### src/rtl/stack_cmd_ctrl.sv
// rtl/stack_cmd_ctrl.sv - command sequencer in front of a dual-stack storage block
// Turns host commands into single push/pop strobes and returns one response per command.
module stack_cmd_ctrl #(
  parameter int POP_LAT = 1
) (
  input  logic       clk,
  input  logic       rst_n,
  input  logic       cmd_valid,
  output logic       cmd_ready,
  input  logic [2:0] cmd_op,
  input  logic       cmd_sel,
  input  logic [7:0] cmd_data,
  output logic       rsp_valid,
  output logic [7:0] rsp_data,
  output logic       rsp_err,
  output logic       stack_select,
  output logic       push,
  output logic       pop,
  output logic [7:0] data_in,
  input  logic [7:0] stk_data,
  input  logic       s0_empty,
  input  logic       s0_full,
  input  logic       s1_empty,
  input  logic       s1_full
);

  typedef enum logic [2:0] {IDLE, EXEC, POP_WAIT, PUSH_A, PUSH_B} state_t;

  localparam logic [2:0] OP_NOP    = 3'd0;
  localparam logic [2:0] OP_PUSH   = 3'd1;
  localparam logic [2:0] OP_POP    = 3'd2;
  localparam logic [2:0] OP_MOVE   = 3'd3;
  localparam logic [2:0] OP_DUP    = 3'd4;
  localparam logic [2:0] OP_STATUS = 3'd5;
  localparam logic [1:0] LAT       = 2'(POP_LAT);

  state_t     state_q, state_d;
  logic [2:0] op_q;
  logic       sel_q;
  logic [7:0] data_q;
  logic [7:0] hold_q, hold_d;
  logic [1:0] cnt_q, cnt_d;
  logic [7:0] rsp_data_q;
  logic       rsp_err_q;

  logic       rv, re, psh, pp, ss, reject, capture;
  logic [7:0] rd, din;
  logic       sel_empty, sel_full, oth_full;

  assign sel_empty = sel_q ? s1_empty : s0_empty;
  assign sel_full  = sel_q ? s1_full  : s0_full;
  assign oth_full  = sel_q ? s0_full  : s1_full;

  always_comb begin
    state_d = state_q;
    cnt_d   = cnt_q;
    rv      = 1'b0;
    re      = 1'b0;
    rd      = 8'h00;
    psh     = 1'b0;
    pp      = 1'b0;
    ss      = 1'b0;
    din     = 8'h00;
    reject  = 1'b0;
    capture = 1'b0;
    case (state_q)
      IDLE: begin
        if (cmd_valid) state_d = EXEC;
      end
      EXEC: begin
        case (op_q)
          OP_NOP:    ;
          OP_STATUS: rd = {4'b0000, s1_full, s1_empty, s0_full, s0_empty};
          OP_PUSH:   reject = sel_full;
          OP_POP:    reject = sel_empty;
          OP_MOVE:   reject = sel_empty | oth_full;
          OP_DUP:    reject = sel_empty | sel_full;
          default:   reject = 1'b1;
        endcase
        if (reject) begin
          rv      = 1'b1;
          re      = 1'b1;
          rd      = 8'h00;
          state_d = IDLE;
        end else if (op_q == OP_POP || op_q == OP_MOVE || op_q == OP_DUP) begin
          pp = 1'b1;
          ss = sel_q;
          // With zero pop latency the word is already on stk_data in this cycle.
          if (POP_LAT == 0) begin
            capture = 1'b1;
          end else begin
            state_d = POP_WAIT;
            cnt_d   = 2'd1;
          end
        end else begin
          rv      = 1'b1;
          state_d = IDLE;
          if (op_q == OP_PUSH) begin
            psh = 1'b1;
            ss  = sel_q;
            din = data_q;
            rd  = data_q;
          end
        end
      end
      POP_WAIT: begin
        if (cnt_q == LAT) capture = 1'b1;
        else              cnt_d = cnt_q + 2'd1;
      end
      PUSH_A: begin
        psh = 1'b1;
        din = hold_q;
        if (op_q == OP_MOVE) begin
          ss      = ~sel_q;
          rv      = 1'b1;
          rd      = hold_q;
          state_d = IDLE;
        end else begin
          ss      = sel_q;
          state_d = PUSH_B;
        end
      end
      PUSH_B: begin
        psh     = 1'b1;
        ss      = sel_q;
        din     = hold_q;
        rv      = 1'b1;
        rd      = hold_q;
        state_d = IDLE;
      end
      default: state_d = IDLE;
    endcase
    if (capture) begin
      if (op_q == OP_POP) begin
        rv      = 1'b1;
        rd      = stk_data;
        state_d = IDLE;
      end else begin
        state_d = PUSH_A;
      end
    end
    hold_d = capture ? stk_data : hold_q;
  end

  // Gating with rst_n keeps a sequence that is being reset from issuing anything.
  assign cmd_ready    = rst_n & (state_q == IDLE);
  assign rsp_valid    = rst_n & rv;
  assign push         = rst_n & psh;
  assign pop          = rst_n & pp;
  assign stack_select = rst_n & ss;
  assign data_in      = rst_n ? din : 8'h00;
  assign rsp_data     = !rst_n ? 8'h00 : (rv ? rd : rsp_data_q);
  assign rsp_err      = rst_n & (rv ? re : rsp_err_q);

  always_ff @(posedge clk) begin
    if (!rst_n) begin
      state_q    <= IDLE;
      op_q       <= 3'd0;
      sel_q      <= 1'b0;
      data_q     <= 8'h00;
      hold_q     <= 8'h00;
      cnt_q      <= 2'd0;
      rsp_data_q <= 8'h00;
      rsp_err_q  <= 1'b0;
    end else begin
      state_q <= state_d;
      cnt_q   <= cnt_d;
      hold_q  <= hold_d;
      if (state_q == IDLE && cmd_valid) begin
        op_q   <= cmd_op;
        sel_q  <= cmd_sel;
        data_q <= cmd_data;
      end
      if (rv) begin
        rsp_data_q <= rd;
        rsp_err_q  <= re;
      end
    end
  end

endmodule

### config.mk
export PLATFORM = ihp-sg13g2
export DESIGN_NAME = stack_cmd_ctrl
export DESIGN_NICKNAME = d
export VERILOG_FILES = /design/src/rtl/stack_cmd_ctrl.sv
export SDC_FILE = /design/constraint.sdc
export NUM_CORES = 1
export LEC_CHECK = 0
export ABC_AREA = 1
export BUFFER_PORTS_ARGS = -buffer_cell sg13g2_buf_2
export CORE_MARGIN = 22
export CORE_UTILIZATION = 55
export CTS_CLUSTER_SIZE = 6
export DETAILED_ROUTE_END_ITERATION = 16
export GPL_ROUTABILITY_DRIVEN = 0
export HOLD_SLACK_MARGIN = 0.02
export MAX_ROUTING_LAYER = Metal4
export PLACE_DENSITY = 0.91
export SYNTH_ARGS = -nofsm -noshare
export SYNTH_HDL_FRONTEND = slang
export SYNTH_SLANG_ARGS = --single-unit
### constraint.sdc
create_clock -name clk -period 1.3 [get_ports clk]
set_input_delay 0.13 -clock clk [delete_from_list [all_inputs] [get_ports clk]]
set_output_delay 0.13 -clock clk [all_outputs]
set_load 0.05 [all_outputs]
==> results of run 1 <==
[logic make-up (layout without fill, tap and decap cells)]
family,after synthesis,count (layout)
other cells,1,34
compound gates,76,76
buf+inv,46,192
simple gates,107,107
flops,34,34
[cell usage in the layout (no fill, tap or decap), drive strengths merged]
master and count:
a21o 1, a21oi 43, a22oi 9, and2 2
and3 1, buf 148, dfrbpq 34, inv 44
nand2 35, nand2b 2, nand3 10, nand4 5
nor2 33, nor2b 10, nor3 9, o21ai 23
tiehi 34
[power groups by stage]
stage	Sequential, mW	Combinational, mW	Clock, mW
after floorplan	1.50	0.156	0
after CTS	1.49	0.323	0.539
after global placement	1.50	0.250	0
after detailed placement	1.50	0.260	0
after global routing	1.49	0.399	0.596
final	1.49	0.374	0.550
[metal layers]
metal / track usage, % / routed length (um)
Metal2: 27.8 / 5470
Metal3: 12.1 / 4170
Metal4: 2.26 / 1810
Metal5: - / 0
[area by class of cell]
class	instances	area (um^2)	area share [%]
inverters	38	223	3.98
clock inverters	6	32.7	0.582
repair buffers	138	1450	25.8
tie cells	34	247	4.40
clock buffers	10	138	2.46
multi-input cells	183	1850	33.0
flip-flops and latches	34	1670	29.8
[worst max-delay path: stages, from the launching register on]
cell and delay (ns):
dfrbpq_2 0.21, inv_2 0.05, nor2_2 0.10, nand3_1 0.14
buf_1 0.11, nand3_1 0.06, nand3_1 0.21, buf_2 0.16
nand4_1 0.06, nand2_1 0.10, nor2_2 0.09, a21oi_2 0.09
buf_8 0.11
[registers in the layout, summed over array words and instances, names as in the netlist]
signal      flops
data_q          8
hold_q          8
state_q         3
op_q            3
sel_q           1
cnt_q           2
rsp_err_q       1
rsp_data_q      8
[stage by stage]
step	TNS (ns)	power, mW	cell area, um^2	worst slack (ns)	util, %
after global routing	-17.23	2.48	5610	-0.659	88.2
after detailed placement	-1.66	1.76	4670	-0.149	73.5
final	-13.15	2.41	5610	-0.553	88.2
after global placement	-0.401	1.75	4670	-0.0727	73.5
after CTS	-5.82	2.35	5540	-0.309	87.1
after floorplan	-0.967	1.65	3880	-0.104	-
[what timing repair did]
action	in CTS	in global routing
resized for setup	80	23
gates cloned	0	0
endpoints found under the hold margin	0	0
setup endpoints to repair	25	39
pin swaps	23	15
setup buffers	36	4
hold buffers	0	0
[worst paths after layout]
kind	startpoint	end	slack, ns	cells past startpoint
max	op_q[1]$_SDFFE_PN0P_	rsp_data[2]	-0.55	12
min	cmd_data[2]	data_q[2]$_SDFFE_PN0P_	0.10	3
max reg2reg	op_q[1]$_SDFFE_PN0P_	op_q[1]$_SDFFE_PN0P_	-0.42	21
min reg2reg	data_q[7]$_SDFFE_PN0P_	data_q[7]$_SDFFE_PN0P_	0.31	2
==> reports/metrics.cfg, run 1 <==
[sta]
fin_crit_sh_pct=143
drv_fanout=0
max_slew_margin_pct=89.9
fin_hold_ws_ns=0.104
worstMarginPinSlew_ns=0.254
rsz0062_at_grt=yes
setup_violations=38
drv_slew=0
clock_skew_ns=0.0137
post-route-min-period_ns=1.85
max_freq_ghz=0.540
hold_violations=0
fin_ws_ns=-0.553

[power]
internal_power_mw=1.89
p_sw_mw=0.521
combPwrFrac_pct=15.5
max-vdd-ir-drop_uv=14800
clkPwrFrac_pct=22.8
seqPwrFrac_pct=61.7
powerDensity_nw_per_um2=430
swShare_pct=21.6
total_leakage_power_nw=105

[worst_hold_path]
hold_class=input pin to register

[yosys]
muxShareOfSynthArea_pct=0
synth_warnings=1
synth_area_leaders=dfrbpq_1 47%, a21oi_1 11%, nand2_1 6.6%
postSynthCellCount=264
yosys-top-cells-count=43 x a21oi_1, 35 x inv_1, 34 x dfrbpq_1
synth_most_common_cell=a21oi_1
synth_compound_area_share_pct=20.0
yosysTopAreaCell=dfrbpq_1
synth_flop_cell=dfrbpq_1
synth-xor-area-share_pct=0
netlist.area_leader.share_pct=47.0
yosysSeqAreaShare_pct=47.0
synth_comb_area_leader=simple AND/OR/NAND/NOR gates
avgSynthCellArea_um2=13.4
ys_ff_latch=34
yosys.area_share.simple_pct=25.1
synth_area_um2=3550
synth.distinct_cells=23

[cts]
clock_path_buffers=2
root_buffer=buf_4
htree_num_levels=3
cts_tree=done
numCtsBuffers=9
cts.sinks=34
clkTransAtPathRegs_ns=0.05
clock_latency_ns=0.23

[finish]
n_antenna_cell=0
area_growth_pct=58.3
layout-drive-gt1-share_pct=34.5
fill_cells=195
finalNonFillerCells=443
nets=465

[worst_setup_path]
startpoint_type=register
critical_path_class=register to output pin
cp.required_ns=1.17
cp-end-kind=output pin
crit_arrival_ns=1.72
worst-path-max-fanout=4

[drt]
drt_iter0_drc=238
wire_per_inst_um=25.8
detail_route.wirelength_um=11400
via_per_inst=6.12
num_vias=2712
drc=0
dr.pass1.iters=4
final_antenna_net_count=0

[floorplan]
die-area_um2=15400
start_util_pct=55.7
die_x_um=124
core_um2=6360
die_y_um=124
rows=21
ioPinCount=49
nWellTaps=0

[placed_design]
dp.cells=394
io_buffers=48
dp_hpwl_um=6540

[global_routing]
grt_antenna_before_repair=0
grt-ovfl-total=0
track_usage_pct=13.9
grt_start_max_net_pins=9
grt_pass1_vias=2524
grt_pass1_wl_um=17000

[status]
outcome=finished with violations
violations=setup timing

[flow_run]
drv_cap=0

No activity file was read; power rests on OpenSTA's default activity.
==> run 2, diff against run 1 <==
TNS_END_PERCENT = 5   (was unset)
==> reports/metrics.cfg, run 2 (synthesis gave the netlist of run 1 again) <==
[worst_setup_path]
critPathMostFrequentCell=nor2_2
cpPeakStageDelay_ns=0.21  ; about the same
worst-path-max-fanout=4  ; unchanged
ff2ff_setup_slack_ns=-0.05  ; +0.37 ns
crit_arrival_ns=1.55  ; -0.17 ns
regToRegEndpoint=rsp_data_q[1]$_DFF_P_
cp_cell_sequence=inv_4, nor2_1, a21oi_1, nor2b_1, nor3_2, nand4_1, buf_2, nor2_2, nor2_2, a21oi_2, buf_8
cpMaxStageDelayCell=dfrbpq_2
cp.required_ns=1.17  ; about the same
startpoint_type=register
critical_path_class=register to output pin
cp-end-kind=output pin
reg2reg_depth=10  ; -52%
r2r_start=op_q[2]$_SDFFE_PN0P_

[floorplan]
rows=21  ; unchanged
nWellTaps=0  ; unchanged
die_y_um=124  ; unchanged
die-area_um2=15400  ; unchanged
ioPinCount=49  ; unchanged
core_um2=6360  ; unchanged
start_util_pct=55.7  ; unchanged
die_x_um=124  ; unchanged

[drt]
detail_route.wirelength_um=8660  ; -24%
num_vias=2250  ; -17%
drt_iter0_drc=136  ; -43%
drc=0  ; unchanged
wire_per_inst_um=21.1  ; -18%
wl_metal4_um=478  ; -74%
highest_layer=Metal4
wl_metal2_um=4670  ; -15%
via_per_inst=5.49  ; -10%
dr.pass1.iters=4  ; unchanged
wl_metal3_um=3510  ; -16%
final_antenna_net_count=0  ; unchanged

[cts]
root_buffer=buf_4
clkTransAtPathRegs_ns=0.04  ; about the same
clock_latency_ns=0.23  ; about the same
cts.sinks=34  ; unchanged
numCtsBuffers=9  ; unchanged
clock_path_buffers=2  ; unchanged
htree_num_levels=3  ; unchanged
cts_tree=done
cts_setup_buffers=0  ; -100%

[placed_design]
dp_hpwl_um=6780  ; +3.6%
place_ws_ns=-0.138  ; +0.0112 ns
placed_cell_area_um2=4700  ; +0.66%
io_buffers=48  ; unchanged
dp.cells=394  ; unchanged

[power]
total_leakage_power_nw=115  ; +10%
powerDensity_nw_per_um2=445  ; +3.6%
max-vdd-ir-drop_uv=3480  ; -77%

[sta]
post-route-min-period_ns=1.68  ; -0.171 ns
clock_skew_ns=0.00582  ; -0.00787 ns
setup_violations=24  ; -37%
rsz0062_at_grt=yes
fin_ws_ns=-0.382  ; +0.171 ns
hold_violations=0  ; unchanged
worstMarginPinSlew_ns=0.231  ; -0.0225 ns
max_slew_margin_pct=90.8  ; +0.90 points
drv_slew=0  ; unchanged
max_freq_ghz=0.594  ; +10%
drv_fanout=0  ; unchanged
tns_ns=-6.30  ; +6.85 ns
fin_crit_sh_pct=129  ; -13 points

[finish]
layout-drive-gt1-share_pct=29.5  ; -5.0 points
area_growth_pct=47.1
final_common_cell=buf_1
nets=432  ; -7.1%
mostFrequentLayoutCells=49 x buf_1, 40 x inv_1, 34 x tiehi, 33 x buf_2, 31 x dfrbpq_1
reg_top3=data_q x8, hold_q x8, rsp_data_q x8
n_antenna_cell=0  ; unchanged
design_area_um2=5210  ; -7.1%
finalNonFillerCells=410  ; -7.4%

[flow_run]
drv_cap=0  ; unchanged

[global_routing]
grt_pass1_vias=2205  ; -13%
grt_start_max_net_pins=9  ; unchanged
grt-ovfl-total=0  ; unchanged
track_usage_pct=10.9  ; -3.0 points
grt_pass1_wl_um=13500  ; -21%
grt_antenna_before_repair=0  ; unchanged

[status]
outcome=finished with violations
violations=setup timing

[worst_hold_path]
min_to=data_q[0]$_SDFFE_PN0P_
hold_depth=3  ; unchanged
hold_class=input pin to register
hold_path_startpoint=cmd_data[0]

[run 2: changes by cell type in the layout (fill, tap and decap cells not counted), sizes merged]
cell,delta
buf,-33
[run 2: repair_timing]
| action | in CTS | in global routing |
|---|---|---|
| setup endpoints to repair | 23 | 32 |
| resized for setup | 35 | 27 |
| hold buffers | 0 | 0 |
| pin swaps | 1 | 5 |
| gates cloned | 0 | 0 |
[run 2: worst max-delay path, delay by kind of cell (launching register included)]
family | cells | cell delay (ns)
flops | 1 | 0.21
simple gates | 6 | 0.59
buf+inv | 3 | 0.29
compound gates | 2 | 0.23
[run 2: per-stage QoR]
step	utilization, %	power, mW	hold slack, ns
after floorplan	-	1.65	0.266
after global placement	73.9	1.76	0.282
after detailed placement	73.9	1.77	0.287
after CTS	79.7	2.31	0.0990
after global routing	82.0	2.42	0.0875
final	82.0	2.32	0.108
[run 2: area by class of cell]
cell class | instances | area, um^2
multi-input cells | 183 | 1790
flip-flops and latches | 34 | 1670
fillers | 242 | 1150
repair buffers | 105 | 1120
tie cells | 34 | 247
inverters | 38 | 218
clock buffers | 10 | 138
clock inverters | 6 | 32.7
[run 2: metal layers]
| metal | GRT usage (%) | vias to the layer above |
|---|---|---|
| Metal5 | - | - |
| Metal2 | 21.5 | 1002 |
| Metal4 | 0 | 0 |
| Metal3 | 11.1 | 91 |
| Metal1 | - | 1157 |
[run 2: report_power, final]
part / switching (mW) / internal (mW)
clock network: 0.263 / 0.276
logic: 0.180 / 0.119
registers: 0.0189 / 1.47
total: 0.462 / 1.86
[run 2: worst max path at each step]
stage,startpoint,end,slack [ns],cells past startpoint
5_1_grt,op_q[1]$_SDFFE_PN0P_,rsp_data[1],-0.52,12
4_1_cts,op_q[2]$_SDFFE_PN0P_,rsp_data[3],-0.32,11
2_1_floorplan,op_q[2]$_SDFFE_PN0P_,rsp_data_q[0]$_DFF_P_,-0.10,9
6_report,op_q[2]$_SDFFE_PN0P_,rsp_data[1],-0.38,11
3_3_place_gp,sel_q$_SDFFE_PN0P_,rsp_data[0],-0.08,9
3_5_place_dp,op_q[2]$_SDFFE_PN0P_,rsp_data[0],-0.14,11
==> run 3, diff against run 2 <==
CORE_MARGIN = 24   (was 22)
==> reports/metrics.cfg, run 3 (synthesis gave the netlist of run 1 again) <==
[sta]
rsz0062_at_grt=yes
drv_fanout=0  ; unchanged
post-route-min-period_ns=1.71  ; +0.0269 ns
worstMarginPinSlew_ns=0.232  ; +0.000862 ns
fin_crit_sh_pct=131  ; +2.1 points
drv_slew=0  ; unchanged
max_freq_ghz=0.585  ; -1.6%
hold_violations=0  ; unchanged
clock_skew_ns=0.00875  ; +0.00293 ns
setup_violations=32  ; +33%
fin_ws_ns=-0.409  ; -0.0269 ns
max_slew_margin_pct=90.7  ; about the same

[power]
clkPwrFrac_pct=23.6  ; +0.4 points
powerDensity_nw_per_um2=439  ; -1.3%
p_sw_mw=0.504  ; +9.2%
seqPwrFrac_pct=62.6  ; -1.4 points
total_leakage_power_nw=93.8  ; -19%
p_total_mw=2.38  ; +2.3%
internal_power_mw=1.87  ; +0.53%
combPwrFrac_pct=13.8  ; +0.9 points
swShare_pct=21.2  ; +1.4 points
max-vdd-ir-drop_uv=4320  ; +24%

[cts]
clock_latency_ns=0.23  ; about the same
clkTransAtPathRegs_ns=0.04  ; about the same
clock_path_buffers=2  ; unchanged
htree_num_levels=3  ; unchanged
numCtsBuffers=9  ; unchanged
cts.sinks=34  ; unchanged
cts_tree=done
root_buffer=buf_4
ctsHoldBuffers=0  ; unchanged

[finish]
finalNonFillerCells=421  ; +2.7%
final_common_cell=buf_1
design_area_um2=5410  ; +3.7%
area_growth_pct=52.5
n_antenna_cell=0  ; unchanged
fin_util_pct=89.2  ; +7.2 points
layout-drive-gt1-share_pct=30.9  ; +1.4 points
reg_top3=data_q x8, hold_q x8, rsp_data_q x8
mostFrequentLayoutCells=59 x buf_1, 40 x inv_1, 34 x tiehi, 33 x buf_2, 31 x dfrbpq_1
nets=443  ; +2.5%

[drt]
via_per_inst=5.78  ; +5.3%
num_vias=2432  ; +8.1%
wl_metal4_um=968  ; +100%
wl_metal2_um=5680  ; +22%
drc=0  ; unchanged
final_antenna_net_count=0  ; unchanged
drt_iter0_drc=170  ; +25%
wire_per_inst_um=24.8  ; +18%
wl_metal3_um=3800  ; +8.3%
dr.pass1.iters=4  ; unchanged
detail_route.wirelength_um=10500  ; +21%

[flow_run]
drv_cap=0  ; unchanged

[floorplan]
die_y_um=128  ; +3.2%
ioPinCount=49  ; unchanged
die-area_um2=16500  ; +6.5%
rows=20  ; -4.8%
start_util_pct=58.5  ; +2.8 points
nWellTaps=0  ; unchanged
die_x_um=128  ; +3.2%
core_um2=6060  ; -4.8%

[global_routing]
grt_antenna_before_repair=0  ; unchanged
grt_pass1_wl_um=15000  ; +11%
track_usage_pct=11.5  ; +0.59 points
grt_pass1_vias=2292  ; +3.9%
grt_start_max_net_pins=9  ; unchanged
grt-ovfl-total=0  ; unchanged

[placed_design]
io_buffers=48  ; unchanged
placed_cell_area_um2=4750  ; +0.96%
dp.cells=398  ; +1.0%
dp_hpwl_um=6940  ; +2.3%

[worst_setup_path]
ff2ff_setup_slack_ns=-0.13  ; -0.08 ns
worst-path-max-fanout=5  ; +1
cp.required_ns=1.17  ; about the same
startpoint_type=register
crit_arrival_ns=1.58  ; +0.03 ns
cp-end-kind=output pin
critical_path_class=register to output pin

[status]
violations=setup timing
outcome=finished with violations

[worst_hold_path]
hold_class=input pin to register

## run 3: cell types whose count changed in the layout (fill, tap and decap cells not counted), moves of 2 or more
cell and change:
buf_1 +10, nand2_2 +4, buf_8 +8, nor2_1 -2, buf_4 -7, nor2b_1 -2, nor2_2 +2, nor2b_2 +2
nand2_1 -4
## run 3: path summary, 6_finish.rpt
| check | startpoint | end | depth (start not counted) |
|---|---|---|---|
| worst max-delay path | op_q[1]$_SDFFE_PN0P_ | rsp_data[5] | 13 |
| worst min-delay path | cmd_data[3] | data_q[3]$_SDFFE_PN0P_ | 3 |
| worst max register to register | op_q[1]$_SDFFE_PN0P_ | rsp_data_q[4]$_DFF_P_ | 14 |
| worst min register to register | data_q[3]$_SDFFE_PN0P_ | data_q[3]$_SDFFE_PN0P_ | 2 |
## run 3: layout make-up
class / count / area (um^2)
clock buffer: 10 / 138
inverter: 38 / 221
multi-input combinational: 183 / 1810
sequential: 34 / 1670
fill: 186 / 655
clock inverter: 6 / 32.7
tie: 34 / 247
timing repair buffer: 116 / 1280
## run 3: metal layers
metal | up-vias | share of wire, % | track usage (%)
Metal1 | 1177 | - | -
Metal2 | 1096 | 54 | 23.3
Metal3 | 159 | 36 | 10.8
Metal4 | 0 | 9.3 | 0.516
Metal5 | - | 0 | -
## run 3: stage by stage
| stage | setup TNS (ns) | worst slack, ns | hold WS [ns] |
|---|---|---|---|
| 2_1_floorplan | -1.14 | -0.104 | 0.266 |
| 3_3_place_gp | -1.03 | -0.100 | 0.284 |
| 3_5_place_dp | -2.32 | -0.185 | 0.284 |
| 4_1_cts | -5.83 | -0.313 | 0.107 |
| 5_1_grt | -11.62 | -0.535 | 0.0888 |
| 6_report | -8.19 | -0.409 | 0.113 |
## run 3: power groups by stage
stage	clock network [mW]	registers (mW)	logic (mW)
after CTS	0.546	1.48	0.300
final	0.561	1.49	0.329
after global routing	0.619	1.49	0.362
after floorplan	0	1.50	0.155
after global placement	0	1.50	0.260
after detailed placement	0	1.50	0.272
## run 3: timing repair
item	CTS	global route
endpoints found under the setup margin	28	35
gates resized for setup	59	19
pin swaps	12	10
setup buffers	2	5
## run 3: worst max-delay path: stages (launching register included)
cell and delay [ns]:
dfrbpq_2 0.21, inv_2 0.04, nor2_2 0.07, nand3_1 0.12, nand2_1 0.08, nand2_2 0.07
nand3_1 0.09, nand2_2 0.08, nand2_2 0.06, nand2_2 0.12, nor2b_1 0.15, nor2_2 0.08
nor2_2 0.08, buf_8 0.10
